<file path="src/rtl/song_reader_if.sv">
// ---------------------------------------------------------------------------
// song_reader_if -- bus between the song reader and its synchronous song ROM.
//
// Signals
//   rom_addr  reader -> ROM   word address
//   rom_dout  ROM -> reader   16-bit song word
//
// Transfer contract (there is no valid/ready pair on this bus): the ROM
// always accepts rom_addr and returns the word for it on rom_dout exactly one
// clock cycle later. The reader never stalls the ROM and the ROM never
// stalls the reader, so the fixed one-cycle latency is the whole protocol.
//
// Modports
//   master  the song reader (drives rom_addr)
//   slave   the ROM         (drives rom_dout)
// ---------------------------------------------------------------------------
interface song_reader_if #(
    parameter int ADDR_W = 6
);
    logic [ADDR_W-1:0] rom_addr;
    logic [15:0]       rom_dout;

    modport master (output rom_addr, input  rom_dout);
    modport slave  (input  rom_addr, output rom_dout);
endinterface

</file>
<file path="src/rtl/song_reader.sv">
// ---------------------------------------------------------------------------
// song_reader -- walks a song stored in a synchronous ROM and presents the
// note currently sounding.
//
// Song word: [15] end-of-song, [14:9] note code, [8:0] duration in beats.
// One beat lasts BEAT_CYCLES clock cycles while play is high.
//
// Ports
//   clk           clock, all state changes on the rising edge
//   rst_n         asynchronous active-low reset
//   play          level: 1 advances through the song, 0 pauses inside a note
//   restart       one-cycle pulse: back to address 0 and idle
//   rom           ROM bus (master side): rom_addr out, rom_dout in
//   current_addr  address of the note now sounding
//   note          note code now sounding
//   note_valid    note/current_addr describe a sounding note
//   new_note      one-cycle pulse on the first cycle of each note
//   song_done     end-of-song word reached
//   state_dbg     current FSM state encoding, for observation only
//
// Every output comes straight from a register.
// ---------------------------------------------------------------------------
module song_reader #(
    parameter int BEAT_CYCLES = 1000,
    parameter int ADDR_W      = 6
) (
    input  logic              clk,
    input  logic              rst_n,
    input  logic              play,
    input  logic              restart,
    song_reader_if.master     rom,
    output logic [ADDR_W-1:0] current_addr,
    output logic [5:0]        note,
    output logic              note_valid,
    output logic              new_note,
    output logic              song_done,
    output logic [2:0]        state_dbg
);

    typedef enum logic [2:0] {
        IDLE   = 3'd0,
        FETCH  = 3'd1,
        DECODE = 3'd2,
        PLAY   = 3'd3,
        DONE   = 3'd4
    } state_t;

    localparam logic [15:0] BEAT_LAST = 16'(BEAT_CYCLES - 1);

    state_t            state, state_n;
    logic [ADDR_W-1:0] fetch_addr, fetch_addr_n;
    logic [ADDR_W-1:0] cur_addr_n;
    logic [5:0]        note_n;
    logic              note_valid_n, new_note_n, song_done_n;
    logic [15:0]       beat_cnt, beat_n;
    logic [8:0]        dur_cnt, dur_n;

    always_ff @(posedge clk or negedge rst_n) begin
        if (!rst_n) begin
            state        <= IDLE;
            fetch_addr   <= '0;
            current_addr <= '0;
            note         <= '0;
            note_valid   <= 1'b0;
            new_note     <= 1'b0;
            song_done    <= 1'b0;
            beat_cnt     <= '0;
            dur_cnt      <= '0;
        end else begin
            state        <= state_n;
            fetch_addr   <= fetch_addr_n;
            current_addr <= cur_addr_n;
            note         <= note_n;
            note_valid   <= note_valid_n;
            new_note     <= new_note_n;
            song_done    <= song_done_n;
            beat_cnt     <= beat_n;
            dur_cnt      <= dur_n;
        end
    end

    always_comb begin
        state_n      = state;
        fetch_addr_n = fetch_addr;
        cur_addr_n   = current_addr;
        note_n       = note;
        note_valid_n = note_valid;
        new_note_n   = 1'b0;
        song_done_n  = song_done;
        beat_n       = beat_cnt;
        dur_n        = dur_cnt;

        if (restart) begin
            state_n      = IDLE;
            fetch_addr_n = '0;
            cur_addr_n   = '0;
            note_n       = '0;
            note_valid_n = 1'b0;
            song_done_n  = 1'b0;
            beat_n       = '0;
            dur_n        = '0;
        end else begin
            unique case (state)
                IDLE: begin
                    if (play) state_n = FETCH;
                end
                // FETCH and DECODE ignore play: a pause only bites in PLAY.
                FETCH: state_n = DECODE;
                DECODE: begin
                    if (rom.rom_dout[15]) begin
                        state_n      = DONE;
                        song_done_n  = 1'b1;
                        note_valid_n = 1'b0;
                    end else if (rom.rom_dout[8:0] == 9'd0) begin
                        // Zero-length entry: skip it without sounding anything.
                        fetch_addr_n = fetch_addr + 1'b1;
                        state_n      = FETCH;
                    end else begin
                        note_n       = rom.rom_dout[14:9];
                        cur_addr_n   = fetch_addr;
                        note_valid_n = 1'b1;
                        new_note_n   = 1'b1;
                        beat_n       = '0;
                        dur_n        = rom.rom_dout[8:0];
                        state_n      = PLAY;
                    end
                end
                PLAY: begin
                    if (play) begin
                        if (beat_cnt == BEAT_LAST) begin
                            beat_n = '0;
                            if (dur_cnt == 9'd1) begin
                                // Last beat done; the old note stays visible
                                // through the next FETCH/DECODE.
                                dur_n        = '0;
                                fetch_addr_n = fetch_addr + 1'b1;
                                state_n      = FETCH;
                            end else begin
                                dur_n = dur_cnt - 1'b1;
                            end
                        end else begin
                            beat_n = beat_cnt + 16'd1;
                        end
                    end
                end
                DONE: state_n = DONE;
                default: state_n = IDLE;
            endcase
        end
    end

    assign rom.rom_addr = fetch_addr;
    assign state_dbg    = state;

endmodule

</file>
<file path="src/flat_wrapper.sv">
// flat-port wrapper written by rule: the top's interface ports become plain ports
module song_reader_flat 
#(
    parameter int BEAT_CYCLES = 1000,
    parameter int ADDR_W      = 6
)
  (clk, rst_n, play, restart, current_addr, note, note_valid, new_note, song_done, state_dbg, rom_rom_addr, rom_rom_dout);
  song_reader_if #(.ADDR_W(ADDR_W)) rom_i ();
  input  logic clk;
  input  logic rst_n;
  input  logic play;
  input  logic restart;
  output logic [ADDR_W-1:0] current_addr;
  output logic [5:0] note;
  output logic note_valid;
  output logic new_note;
  output logic song_done;
  output logic [2:0] state_dbg;
  output wire logic [$bits(rom_i.rom_addr)-1:0] rom_rom_addr;
  input wire logic [$bits(rom_i.rom_dout)-1:0] rom_rom_dout;
  assign rom_rom_addr = rom_i.rom_addr;
  assign rom_i.rom_dout = rom_rom_dout;
  song_reader #(.BEAT_CYCLES(BEAT_CYCLES), .ADDR_W(ADDR_W)) u_core (.clk(clk), .rst_n(rst_n), .play(play), .restart(restart), .rom(rom_i), .current_addr(current_addr), .note(note), .note_valid(note_valid), .new_note(new_note), .song_done(song_done), .state_dbg(state_dbg));
endmodule
</file>
<file path="config.mk">
export PLATFORM = asap7
export DESIGN_NAME = song_reader_flat
export DESIGN_NICKNAME = d
export VERILOG_FILES = /design/src/rtl/song_reader_if.sv /design/src/rtl/song_reader.sv /design/src/flat_wrapper.sv
export SDC_FILE = /design/constraint.sdc
export NUM_CORES = 1
export LEC_CHECK = 0
export ABC_AREA = 0
export BUFFER_PORTS_ARGS = -buffer_cell BUFx2_ASAP7_75t_R
export CAP_MARGIN = 20
export CORE_MARGIN = 1
export CORE_UTILIZATION = 30
export CORNER = BC
export CTS_CLUSTER_DIAMETER = 40
export CTS_CLUSTER_SIZE = 8
export DETAILED_ROUTE_END_ITERATION = 6
export GPL_TIMING_DRIVEN = 0
export PLACE_DENSITY = 0.61
export SLEW_MARGIN = 10
export SYNTH_ARGS = -nofsm -noshare
export SYNTH_HDL_FRONTEND = slang
export SYNTH_SLANG_ARGS = --single-unit
</file>
<file path="constraint.sdc">
# times in ps, capacitances in fF
create_clock -name clk -period 290 [get_ports clk]
set_clock_uncertainty 5 [all_clocks]
set_input_delay 43.5 -clock clk [delete_from_list [all_inputs] [get_ports clk]]
set_output_delay 43.5 -clock clk [all_outputs]
set_load 2 [all_outputs]
</file>
==> reports/metrics.csv, run 1 <==
metric;value;unit
syn_area_per_cell;0.1392;um^2
yosys.cell_types.count;35;
grt-ovfl-total;0;
area_delta_synth_final;19.75;%
setup_violations;0;
insertedDiodeCount;0;
holdBufCountCts;0;
required;316;ps
fp.dieH;13.94;um
place.gp.congestion;0.5382;
cts.htree.levels;2;
cp.arrival;260;ps
routedWlPerCell;1.841;um
netlist_area;42.75;um^2
routed_wl;902;um
p_int;475.7;uW
cp-start-kind;flip-flop;
dr_wl_m3;449;um
dpl_worst_slack;40.46;ps
critical_path.max_fanout;5;
grt_pass1_vias;3013;
route.vias.total;3332;
start_util;30.99;%
swShare;41.98;%
p_switching;344.3;uW
drv_cap;0;
status;completed;
vdd_drop_max;0.004620;V
powerDensity;16020;nW/um^2
p_seq_share;33.2;%
power.clock.fraction;17.2;%
route.detailed.drc;0;
postCtsSetupBuffers;0;
fin_crit;234.7;ps
die-area;194.2;um^2
cts_made_buffers;5;
die_x;13.94;um
ant_nets;0;
synth-seq-cells;49;
vias_per_cell;6.800;
hold_path.class;input port to flip-flop;
cts_max_path_buffers;2;
grt_max_degree;50;
wl_m4;58;um
slew_headroom;49.17;%
grt_pass1_wl;1.460;mm
place_inst;483;
drive_gt1_share;31.68;%
insertion_delay;44;ps
num-nets-final;424;
io_buffer_count;42;
synthCells;307;
end_kind;flip-flop;
ys_seq_area_share;43.45;%
fillCellCount;692;
combPwrFrac;49.6;%
cts-resized-gates;0;
cts_tree;done;
finalHoldViolCount;0;
ios;44;
power.leakage;0.02451;uW
criticalPathCategory;flip-flop to flip-flop;
core_area;137.9;um^2
cts-root-buf;BUFx4;
fin_cells;490;
dr.pass1.iters;4;
cts_sinks;49;
period_share;80.92;%
finalSetupTns;0;ps
clock.fmax;4261;MHz
setup_slack;55.34;ps
yosysWarnings;1;
finalPower;820.0;uW
tightest_slew;162.6;ps
grt_setup_unrepaired;false;
wl_m2;360;um
num_rows;43;
drt-initial-drc-count;74;
path_clk_slew;20;ps
place.detailed.hpwl;669;um
grt_usage;5.742;%
slew_violations;0;
[cell usage in the layout (no fill, tap or decap), types with 3 or more instances in the layout]
cell,Yosys,routed
OR4x1,8,8
OR3x1,25,25
AND4x1,9,9
AND5x1,3,3
DFFASRHQNx1,49,49
NOR2x1,7,7
INVx2,3,3
BUFx2,12,54
AND3x1,17,17
AND2x2,13,13
OAI21x1,10,10
XNOR2x2,3,3
BUFx3,3,3
OAI22x1,9,9
BUFx4,0,5
OA211x2,20,20
AOI21x1,10,10
OR2x2,8,8
INVx1,36,36
AO21x1,23,23
OA21x2,7,7
TIEHIx1,1,49
NAND2x1,12,12
[synthesized netlist by cell type]
library cell	number	area share [%]
AND3x1	17	3.5
OA211x2	20	5.5
AO21x1	23	4.7
NOR2x1	7	1.4
DFFASRHQNx1	49	43
AOI211x1	1	0.41
AND5x1	3	0.82
OR4x1	8	1.9
INVx1	36	3.7
OA21x2	7	1.7
NAND2x1	12	2.5
OR4x2	2	0.55
OAI21x1	10	2.7
OR3x1	25	5.1
OAI22x1	9	3.1
AOI21x1	10	2.7
OA33x2	1	0.34
OR2x2	8	1.6
NAND3x1	1	0.38
AO211x2	1	0.55
OR5x1	2	0.55
BUFx6f	2	0.68
TIEHIx1	1	0.10
AOI221x1	1	0.48
BUFx3	3	0.61
INVx2	3	0.41
AND4x1	9	2.1
AND2x2	13	2.7
AO221x1	2	0.68
XNOR2x2	3	1.1
BUFx2	12	2.0
XOR2x2	1	0.38
NAND2x2	1	0.34
AND4x2	2	0.55
AOI22x1	2	0.68
[area by class of cell]
class / count / area, um^2 / area share [%]
buffer: 17 / 1.429 / 2.791
clock buffer: 6 / 0.6853 / 1.339
clock inverter: 1 / 0.08748 / 0.1709
inverter: 39 / 1.750 / 3.418
multi-input combinational: 201 / 20.95 / 40.93
sequential: 49 / 18.57 / 36.29
tap: 86 / 2.508 / 4.899
tie: 49 / 2.143 / 4.187
timing repair buffer: 42 / 3.062 / 5.981
[state kept, by name, summed over array words and instances, names as in the netlist]
name / flops
u_core.current_addr: 6
u_core.new_note: 1
u_core.note: 6
u_core.dur_cnt: 9
u_core.beat_cnt: 16
u_core.rom.rom_addr: 6
u_core.song_done: 1
u_core.state_dbg: 3
u_core.note_valid: 1
[layer usage]
| layer | share of wire (%) | track usage [%] |
|---|---|---|
| M4 | 6.4 | 1.334 |
| M6 | 0 | 0 |
| M2 | 40 | 13.47 |
| M7 | 0 | 0 |
| M5 | 3.8 | 2.033 |
| M3 | 50 | 11.21 |
[worst max-delay path, cell delays in order, from the launching register on]
cell and delay (ps):
DFFASRHQNx1 57, OR4x1 42, OR4x1 36, OR3x1 24, AOI211x1 15, XNOR2x2 25, AND3x1 18
[worst paths after layout]
| check | startpoint | depth (start not counted) | to | slack, ps |
|---|---|---|---|---|
| setup / recovery | u_core.beat_cnt[0]$_DFFE_PN0P_ | 6 | u_core.beat_cnt[15]$_DFFE_PN0P_ | 55 |
| hold / removal | rom_rom_dout[8] | 3 | u_core.dur_cnt[8]$_DFFE_PN0P_ | 6 |
| setup reg to reg | u_core.beat_cnt[0]$_DFFE_PN0P_ | 6 | u_core.beat_cnt[15]$_DFFE_PN0P_ | 55 |
| hold reg to reg | u_core.rom.rom_addr[5]$_DFFE_PN0P_ | 1 | u_core.rom.rom_addr[5]$_DFFE_PN0P_ | 34 |
| max in group asynchronous | rst_n | 1 | u_core.beat_cnt[3]$_DFFE_PN0P_ | 227 |
| min in group asynchronous | rst_n | 1 | u_core.dur_cnt[8]$_DFFE_PN0P_ | 20 |
[power groups by stage]
| stage | combinational [uW] | sequential [uW] | clock [uW] |
|---|---|---|---|
| global route | 424 | 275 | 152 |
| detailed placement | 405 | 279 | 0 |
| finish | 406 | 272 | 141 |
| global placement | 402 | 277 | 0 |
| CTS | 407 | 273 | 145 |
| floorplan | 331 | 273 | 0 |
[cell families after synthesis]
kind of cell	after synthesis	share of synthesized area [%]
simple gates	110	24.01
compound gates	87	23.50
buf+inv	56	7.435
flops	49	43.45
xor+xnor	4	1.501
other cells	1	0.1023
[through the flow]
stage	utilization (%)	hold slack (ps)	area (um^2)
after floorplan	-	21.60	44.85
after global placement	36.55	33.54	50.42
after detailed placement	36.55	33.77	50.42
after CTS	37.11	6.177	51.19
after global routing	37.11	5.118	51.19
final	37.11	6.252	51.19
Note: power is estimated with default switching activity, not from simulation.
==> run 2, diff against run 1 <==
--- a/config.mk
+++ b/config.mk
@@ -15,7 +15,7 @@
 export CTS_CLUSTER_SIZE = 8
 export DETAILED_ROUTE_END_ITERATION = 6
 export GPL_TIMING_DRIVEN = 0
-export PLACE_DENSITY = 0.61
+export PLACE_DENSITY = 0.63
 export SLEW_MARGIN = 10
 export SYNTH_ARGS = -nofsm -noshare
 export SYNTH_HDL_FRONTEND = slang
==> constraint.sdc (replaced) <==
# times in ps, capacitances in fF
create_clock -name clk -period 210 [get_ports clk]
set_clock_uncertainty 5 [all_clocks]
set_input_delay 31.5 -clock clk [delete_from_list [all_inputs] [get_ports clk]]
set_output_delay 31.5 -clock clk [all_outputs]
set_load 2 [all_outputs]
==> run 2 against run 1 <==
Routed wire length is the same. Largest cell class unchanged. Largest power group unchanged. Critical path type unchanged. Non-clock buffer count grew 30. Maximum frequency grew 7.7%. The run now ends with negative setup slack unresolved.
==> reports/metrics.csv, run 2 (synthesized netlist as in run 1, its figures left out) <==
metric;value;unit;change
status;complete, but fails checks;;
violations;negative setup slack;;
vdd_drop_max;0.004559;V;-1.3%
cts_tree;done;;
core_area;137.9;um^2;unchanged
r2r_start;u_core.state_dbg[2]$_DFFE_PN0P_;;
routed_wl;902;um;unchanged
reg.largest.list;u_core.beat_cnt (16), u_core.dur_cnt (9);;
cp.arrival;243;ps;-17 ps
cp-start-kind;flip-flop;;
insertedDiodeCount;0;;unchanged
cts_sinks;49;;unchanged
place.gp.congestion;0.5418;;+0.67%
hold_depth;4;;+1
dpl_worst_slack;-32.61;ps;-73.07 ps
num-nets-final;454;;+7.1%
area_delta_synth_final;27.62;%;
routedWlPerCell;1.731;um;-6.0%
slew_headroom;46.33;%;-2.8 points
drt-initial-drc-count;82;;+11%
whs;6.039;ps;-0.2128 ps
route.vias.total;3430;;+2.9%
min-delay-start;rom_rom_dout[8];;
required;235;ps;-81 ps
criticalPathCategory;flip-flop to flip-flop;;
ios;44;;unchanged
slew_violations;0;;unchanged
whs_endpoint;u_core.dur_cnt[8]$_DFFE_PN0P_;;
dr.pass1.iters;4;;unchanged
route.detailed.drc;0;;unchanged
fin_crit;218.0;ps;-16.69 ps
start_util;30.99;%;unchanged
insertion_delay;44;ps;about the same
fp.dieH;13.94;um;unchanged
cts_made_buffers;5;;unchanged
io_buffer_count;42;;unchanged
setup_slack;-7.977;ps;-63.31 ps
path_clk_slew;22;ps;+2 ps
critical_path.max_fanout;10;;+5
grt_pass1_wl;1.479;mm;+1.3%
reg2reg_to;u_core.dur_cnt[3]$_DFFE_PN0P_;;
period_share;103.8;%;+23 points
regMostFlops;u_core.beat_cnt;;
finalHoldViolCount;0;;unchanged
cts.htree.levels;2;;unchanged
ant_nets;0;;unchanged
grt_usage;5.700;%;-0.042 points
hold_path.class;input port to flip-flop;;
power.leakage;0.02917;uW;+19%
finalPower;1205;uW;+47%
num_rows;43;;unchanged
die-area;194.2;um^2;unchanged
cts-root-buf;BUFx4;;
grt-ovfl-total;0;;unchanged
place.detailed.hpwl;642.7;um;-3.9%
layout_common_cells;BUFx2 (59), DFFASRHQNx1 (49), TIEHIx1 (49);;
fillCellCount;694;;+0.29%
grt_pass1_vias;3171;;+5.2%
cts_max_path_buffers;2;;unchanged
tightest_slew;171.8;ps;+9.113 ps
drv_cap;0;;unchanged
powerDensity;22090;nW/um^2;+38%
clock.fmax;4588;MHz;+7.7%
final_common_cell;BUFx2;;
rrSetupSlack;-8;ps;-63 ps
end_kind;flip-flop;;
setup_violations;14;;+14
die_x;13.94;um;unchanged
vias_per_cell;6.583;;-3.2%
grt_max_degree;50;;unchanged
largest_register_ffs;16;;unchanged
drive_gt1_share;38.16;%;+6.5 points
r2r_cells;8;;+2
grt_setup_unrepaired;true;;
## run 2: worst max path at each step
| stage | startpoint | to | slack, ps | depth (start not counted) |
|---|---|---|---|---|
| final | u_core.state_dbg[2]$_DFFE_PN0P_ | u_core.dur_cnt[3]$_DFFE_PN0P_ | -8 | 8 |
| after global routing | u_core.state_dbg[2]$_DFFE_PN0P_ | u_core.dur_cnt[3]$_DFFE_PN0P_ | -10 | 8 |
| after CTS | u_core.beat_cnt[8]$_DFFE_PN0P_ | u_core.beat_cnt[15]$_DFFE_PN0P_ | -11 | 6 |
| after detailed placement | rom_rom_dout[4] | u_core.beat_cnt[10]$_DFFE_PN0P_ | -33 | 8 |
| after global placement | rom_rom_dout[4] | u_core.beat_cnt[10]$_DFFE_PN0P_ | -32 | 8 |
| after floorplan | u_core.beat_cnt[6]$_DFFE_PN0P_ | u_core.beat_cnt[15]$_DFFE_PN0P_ | -9 | 6 |
## run 2: power by group
group,internal [uW],leakage (uW),switching [uW]
Sequential,324,0.00503,45.5
Clock,87.5,0.000625,113
Combinational,302,0.0235,332
Total,714,0.0292,491
## run 2: final cells by class
cell class | count | area (um^2) | share of cell area (%)
multi-input combinational | 201 | 21.21 | 38.88
clock inverter | 1 | 0.07290 | 0.1336
tap | 86 | 2.508 | 4.596
timing repair buffer | 73 | 5.774 | 10.58
inverter | 39 | 1.852 | 3.394
clock buffer | 7 | 0.7582 | 1.390
sequential | 49 | 18.57 | 34.05
buffer | 16 | 1.662 | 3.046
tie | 49 | 2.143 | 3.928
## run 2: repair_timing
item,in CTS,in global routing
setup buffers,14,9
endpoints found under the hold margin,8,0
pin swaps,16,7
hold buffers,8,0
endpoints found under the setup margin,35,37
resized for setup,15,4
## run 2: layer usage
metal / vias to the layer above / wire (um) / track usage, %
M7: - / 0 / 0
M6: 0 / 0 / 0
M5: 0 / 31 / 1.884
M4: 32 / 66 / 1.087
M3: 183 / 444 / 11.32
M2: 1918 / 359 / 13.46
M1: 1297 / - / -
## run 2: critical path, cell delays in order (launching register included)
cell and delay (ps):
DFFASRHQNx1 42, BUFx3 16, INVx4 7, OR4x1 29, OR2x2 19, OA211x2 38, BUFx12f 19, OA21x2 14
OAI22x1 10
## run 2: through the flow
| stage | util (%) | cell area [um^2] | std cells | setup TNS, ps |
|---|---|---|---|---|
| floorplan | - | 45.02 | 355 | -34.17 |
| global placement | 36.68 | 50.59 | 483 | -752.3 |
| detailed placement | 36.68 | 50.59 | 483 | -746.5 |
| CTS | 38.86 | 53.60 | 512 | -52.51 |
| global route | 39.56 | 54.56 | 521 | -125.7 |
| finish | 39.56 | 54.56 | 521 | -74.77 |
==> run 3, diff against run 2 <==
--- a/config.mk
+++ b/config.mk
@@ -8,6 +8,7 @@
 export ABC_AREA = 0
 export BUFFER_PORTS_ARGS = -buffer_cell BUFx2_ASAP7_75t_R
 export CAP_MARGIN = 20
+export CORE_ASPECT_RATIO = 0.7
 export CORE_MARGIN = 1
 export CORE_UTILIZATION = 30
 export CORNER = BC
==> constraint.sdc (replaced) <==
# times in ps, capacitances in fF
create_clock -name clk -period 200 [get_ports clk]
set_clock_uncertainty 5 [all_clocks]
set_input_delay 30 -clock clk [delete_from_list [all_inputs] [get_ports clk]]
set_output_delay 30 -clock clk [all_outputs]
set_load 2 [all_outputs]
==> run 3 against run 2 <==
The run still ends with negative setup slack unresolved. Power is 14% higher. Flip-flop and latch count unchanged. Die area grew 0.39%. Global-route usage up 0.34 points. Core utilization rose by 0.58 points. Routed wire length rose by 8.8%. Largest cell class unchanged. Largest power group unchanged.
==> reports/metrics.csv, run 3 (synthesized netlist as in run 1, its figures left out) <==
metric;value;unit;change
slew_headroom;48.03;%;+1.7 points
fillCellCount;686;;-1.2%
vias_per_cell;6.819;;+3.6%
min-delay-start;rom_rom_dout[6];;
cts.htree.levels;2;;unchanged
insertedDiodeCount;0;;unchanged
power.leakage;0.03021;uW;+3.6%
end_kind;flip-flop;;
drive_gt1_share;38.91;%;+0.75 points
drv_cap;0;;unchanged
die-area;195.0;um^2;+0.39%
num_rows;36;;-16%
rrSetupSlack;-16;ps;-8 ps
fin_crit;216.4;ps;-1.593 ps
finalSetupTns;-244.8;ps;-170.1 ps
tightest_slew;166.3;ps;-5.458 ps
dr.pass1.iters;4;;unchanged
m2_usage;16.31;%;+2.8 points
clock.fmax;4621;MHz;+0.74%
ios;44;;unchanged
routed_wl;981;um;+8.8%
drt-initial-drc-count;98;;+20%
cts_made_buffers;5;;unchanged
grt_usage;6.036;%;+0.34 points
place.detailed.hpwl;686.6;um;+6.8%
violations;negative setup slack;;
route.detailed.drc;0;;unchanged
slew_violations;0;;unchanged
p_int;836.9;uW;+17%
cts_tree;done;;
fin_area;55.40;um^2;+1.5%
cp.arrival;243;ps;about the same
critical_path.max_fanout;6;;-4
finalHoldViolCount;0;;unchanged
num-nets-final;461;;+1.5%
cts_max_path_buffers;2;;unchanged
period_share;108.2;%;+4.4 points
hold_depth;4;;unchanged
hold_path.class;input port to flip-flop;;
io_buffer_count;42;;unchanged
required;227;ps;-8 ps
grt_use_m3;9.888;%;-1.4 points
setup_slack;-16.38;ps;-8.407 ps
dpl-instance-area;50.33;um^2;-0.52%
place_inst;469;;-2.9%
grt_pass1_wl;1.555;mm;+5.1%
r2r_start;u_core.beat_cnt[9]$_DFFE_PN0P_;;
criticalPathCategory;flip-flop to flip-flop;;
reg2reg_to;u_core.beat_cnt[15]$_DFFE_PN0P_;;
cts_sinks;49;;unchanged
status;complete, but fails checks;;
m4_usage;1.992;%;+0.90 points
p_seq_share;28.2;%;-2.5 points
p_switching;537.7;uW;+9.5%
setup_violations;29;;+15
fp.dieH;11.99;um;-14%
start_util;30.97;%;about the same
whs_endpoint;u_core.dur_cnt[6]$_DFFE_PN0P_;;
grt-ovfl-total;0;;unchanged
largest_register_ffs;16;;unchanged
powerDensity;24810;nW/um^2;+12%
utilization;40.14;%;+0.58 points
grt_setup_unrepaired;true;;
critPathLaunch;u_core.beat_cnt[9]$_DFFE_PN0P_;;
swShare;39.12;%;-1.6 points
finalPower;1375;uW;+14%
regMostFlops;u_core.beat_cnt;;
die_x;16.27;um;+17%
route.vias.total;3505;;+2.2%
r2r_cells;6;;-2
layout_common_cells;BUFx2 (57), DFFASRHQNx1 (49), TIEHIx1 (49);;
insertion_delay;44;ps;about the same
final_common_cell;BUFx2;;
routedWlPerCell;1.909;um;+10%
grt_most_used_layer;M2;;
ant_nets;0;;unchanged
power.clock.fraction;18.5;%;+1.8 points
grt_pass1_vias;3103;;-2.1%
cts-root-buf;BUFx4;;
cp-start-kind;flip-flop;;
area_delta_synth_final;29.60;%;
vdd_drop_max;0.006545;V;+44%
path_clk_slew;21;ps;about the same
reg.largest.list;u_core.beat_cnt (16), u_core.dur_cnt (9);;
core_area;138.0;um^2;about the same
combPwrFrac;53.3;%;+0.6 points
place.gp.congestion;0.5584;;+3.1%
grt_max_degree;50;;unchanged
fin_cells;514;;-1.3%
## run 3: changes by cell type in the layout (fill, tap and decap cells not counted), sizes merged
cell	change
INV	-1
BUF	+8
## run 3: final cells by class
cell class              count  area [um^2]  area share (%)
plain buffers              16        1.808           3.263
clock buffers               8        1.050           1.895
inverters                  39        1.837           3.316
multi-input cells         201        21.42           38.66
flip-flops and latches     49        18.57           33.53
well taps                  72        2.100           3.789
tie cells                  49        2.143           3.868
repair buffers             80        6.474           11.68
## run 3: worst max path at each step
stage                                      end  slack (ps)
2_1_floorplan  u_core.beat_cnt[15]$_DFFE_PN0P_         -19
3_3_place_gp   u_core.beat_cnt[10]$_DFFE_PN0P_         -41
3_5_place_dp   u_core.beat_cnt[10]$_DFFE_PN0P_         -40
4_1_cts        u_core.beat_cnt[15]$_DFFE_PN0P_         -21
5_1_grt        u_core.beat_cnt[15]$_DFFE_PN0P_         -24
6_report       u_core.beat_cnt[15]$_DFFE_PN0P_         -16
## run 3: layer usage
layer / routed length (um) / vias to the layer above
M1: - / 1311
M3: 422 / 219
M2: 436 / 1948
M5: 29 / 0
M7: 0 / -
M4: 92 / 27
M6: 0 / 0
## run 3: timing repair
item / in CTS / in global routing
endpoints found under the setup margin: 43 / 41
setup buffers: 18 / 10
hold endpoints to repair: 8 / 0
pin swaps: 23 / 11
hold buffers: 8 / 0
gates resized for setup: 20 / 7
cloned: 1 / 1
## run 3: critical path, stage by stage (launching register included)
cell and delay (ps):
DFFASRHQNx1 47, OR4x2 41, OR4x1 31, OR3x1 22, AOI211x1 15, XNOR2x2 24, AND3x1 17
## run 3: power groups by stage
stage | logic, uW | clock network, uW | registers, uW
after global routing | 760 | 270 | 391
after global placement | 600 | 0 | 404
after detailed placement | 604 | 0 | 405
final | 732 | 254 | 388
after floorplan | 496 | 0 | 398
after CTS | 691 | 260 | 389
## run 3: per-stage QoR
stage          setup slack [ps]  hold WS [ps]
2_1_floorplan            -18.81         8.097
3_3_place_gp             -40.78         33.75
3_5_place_dp             -39.94         34.20
4_1_cts                  -20.58         3.208
5_1_grt                  -24.10         3.054
6_report                 -16.38         4.365
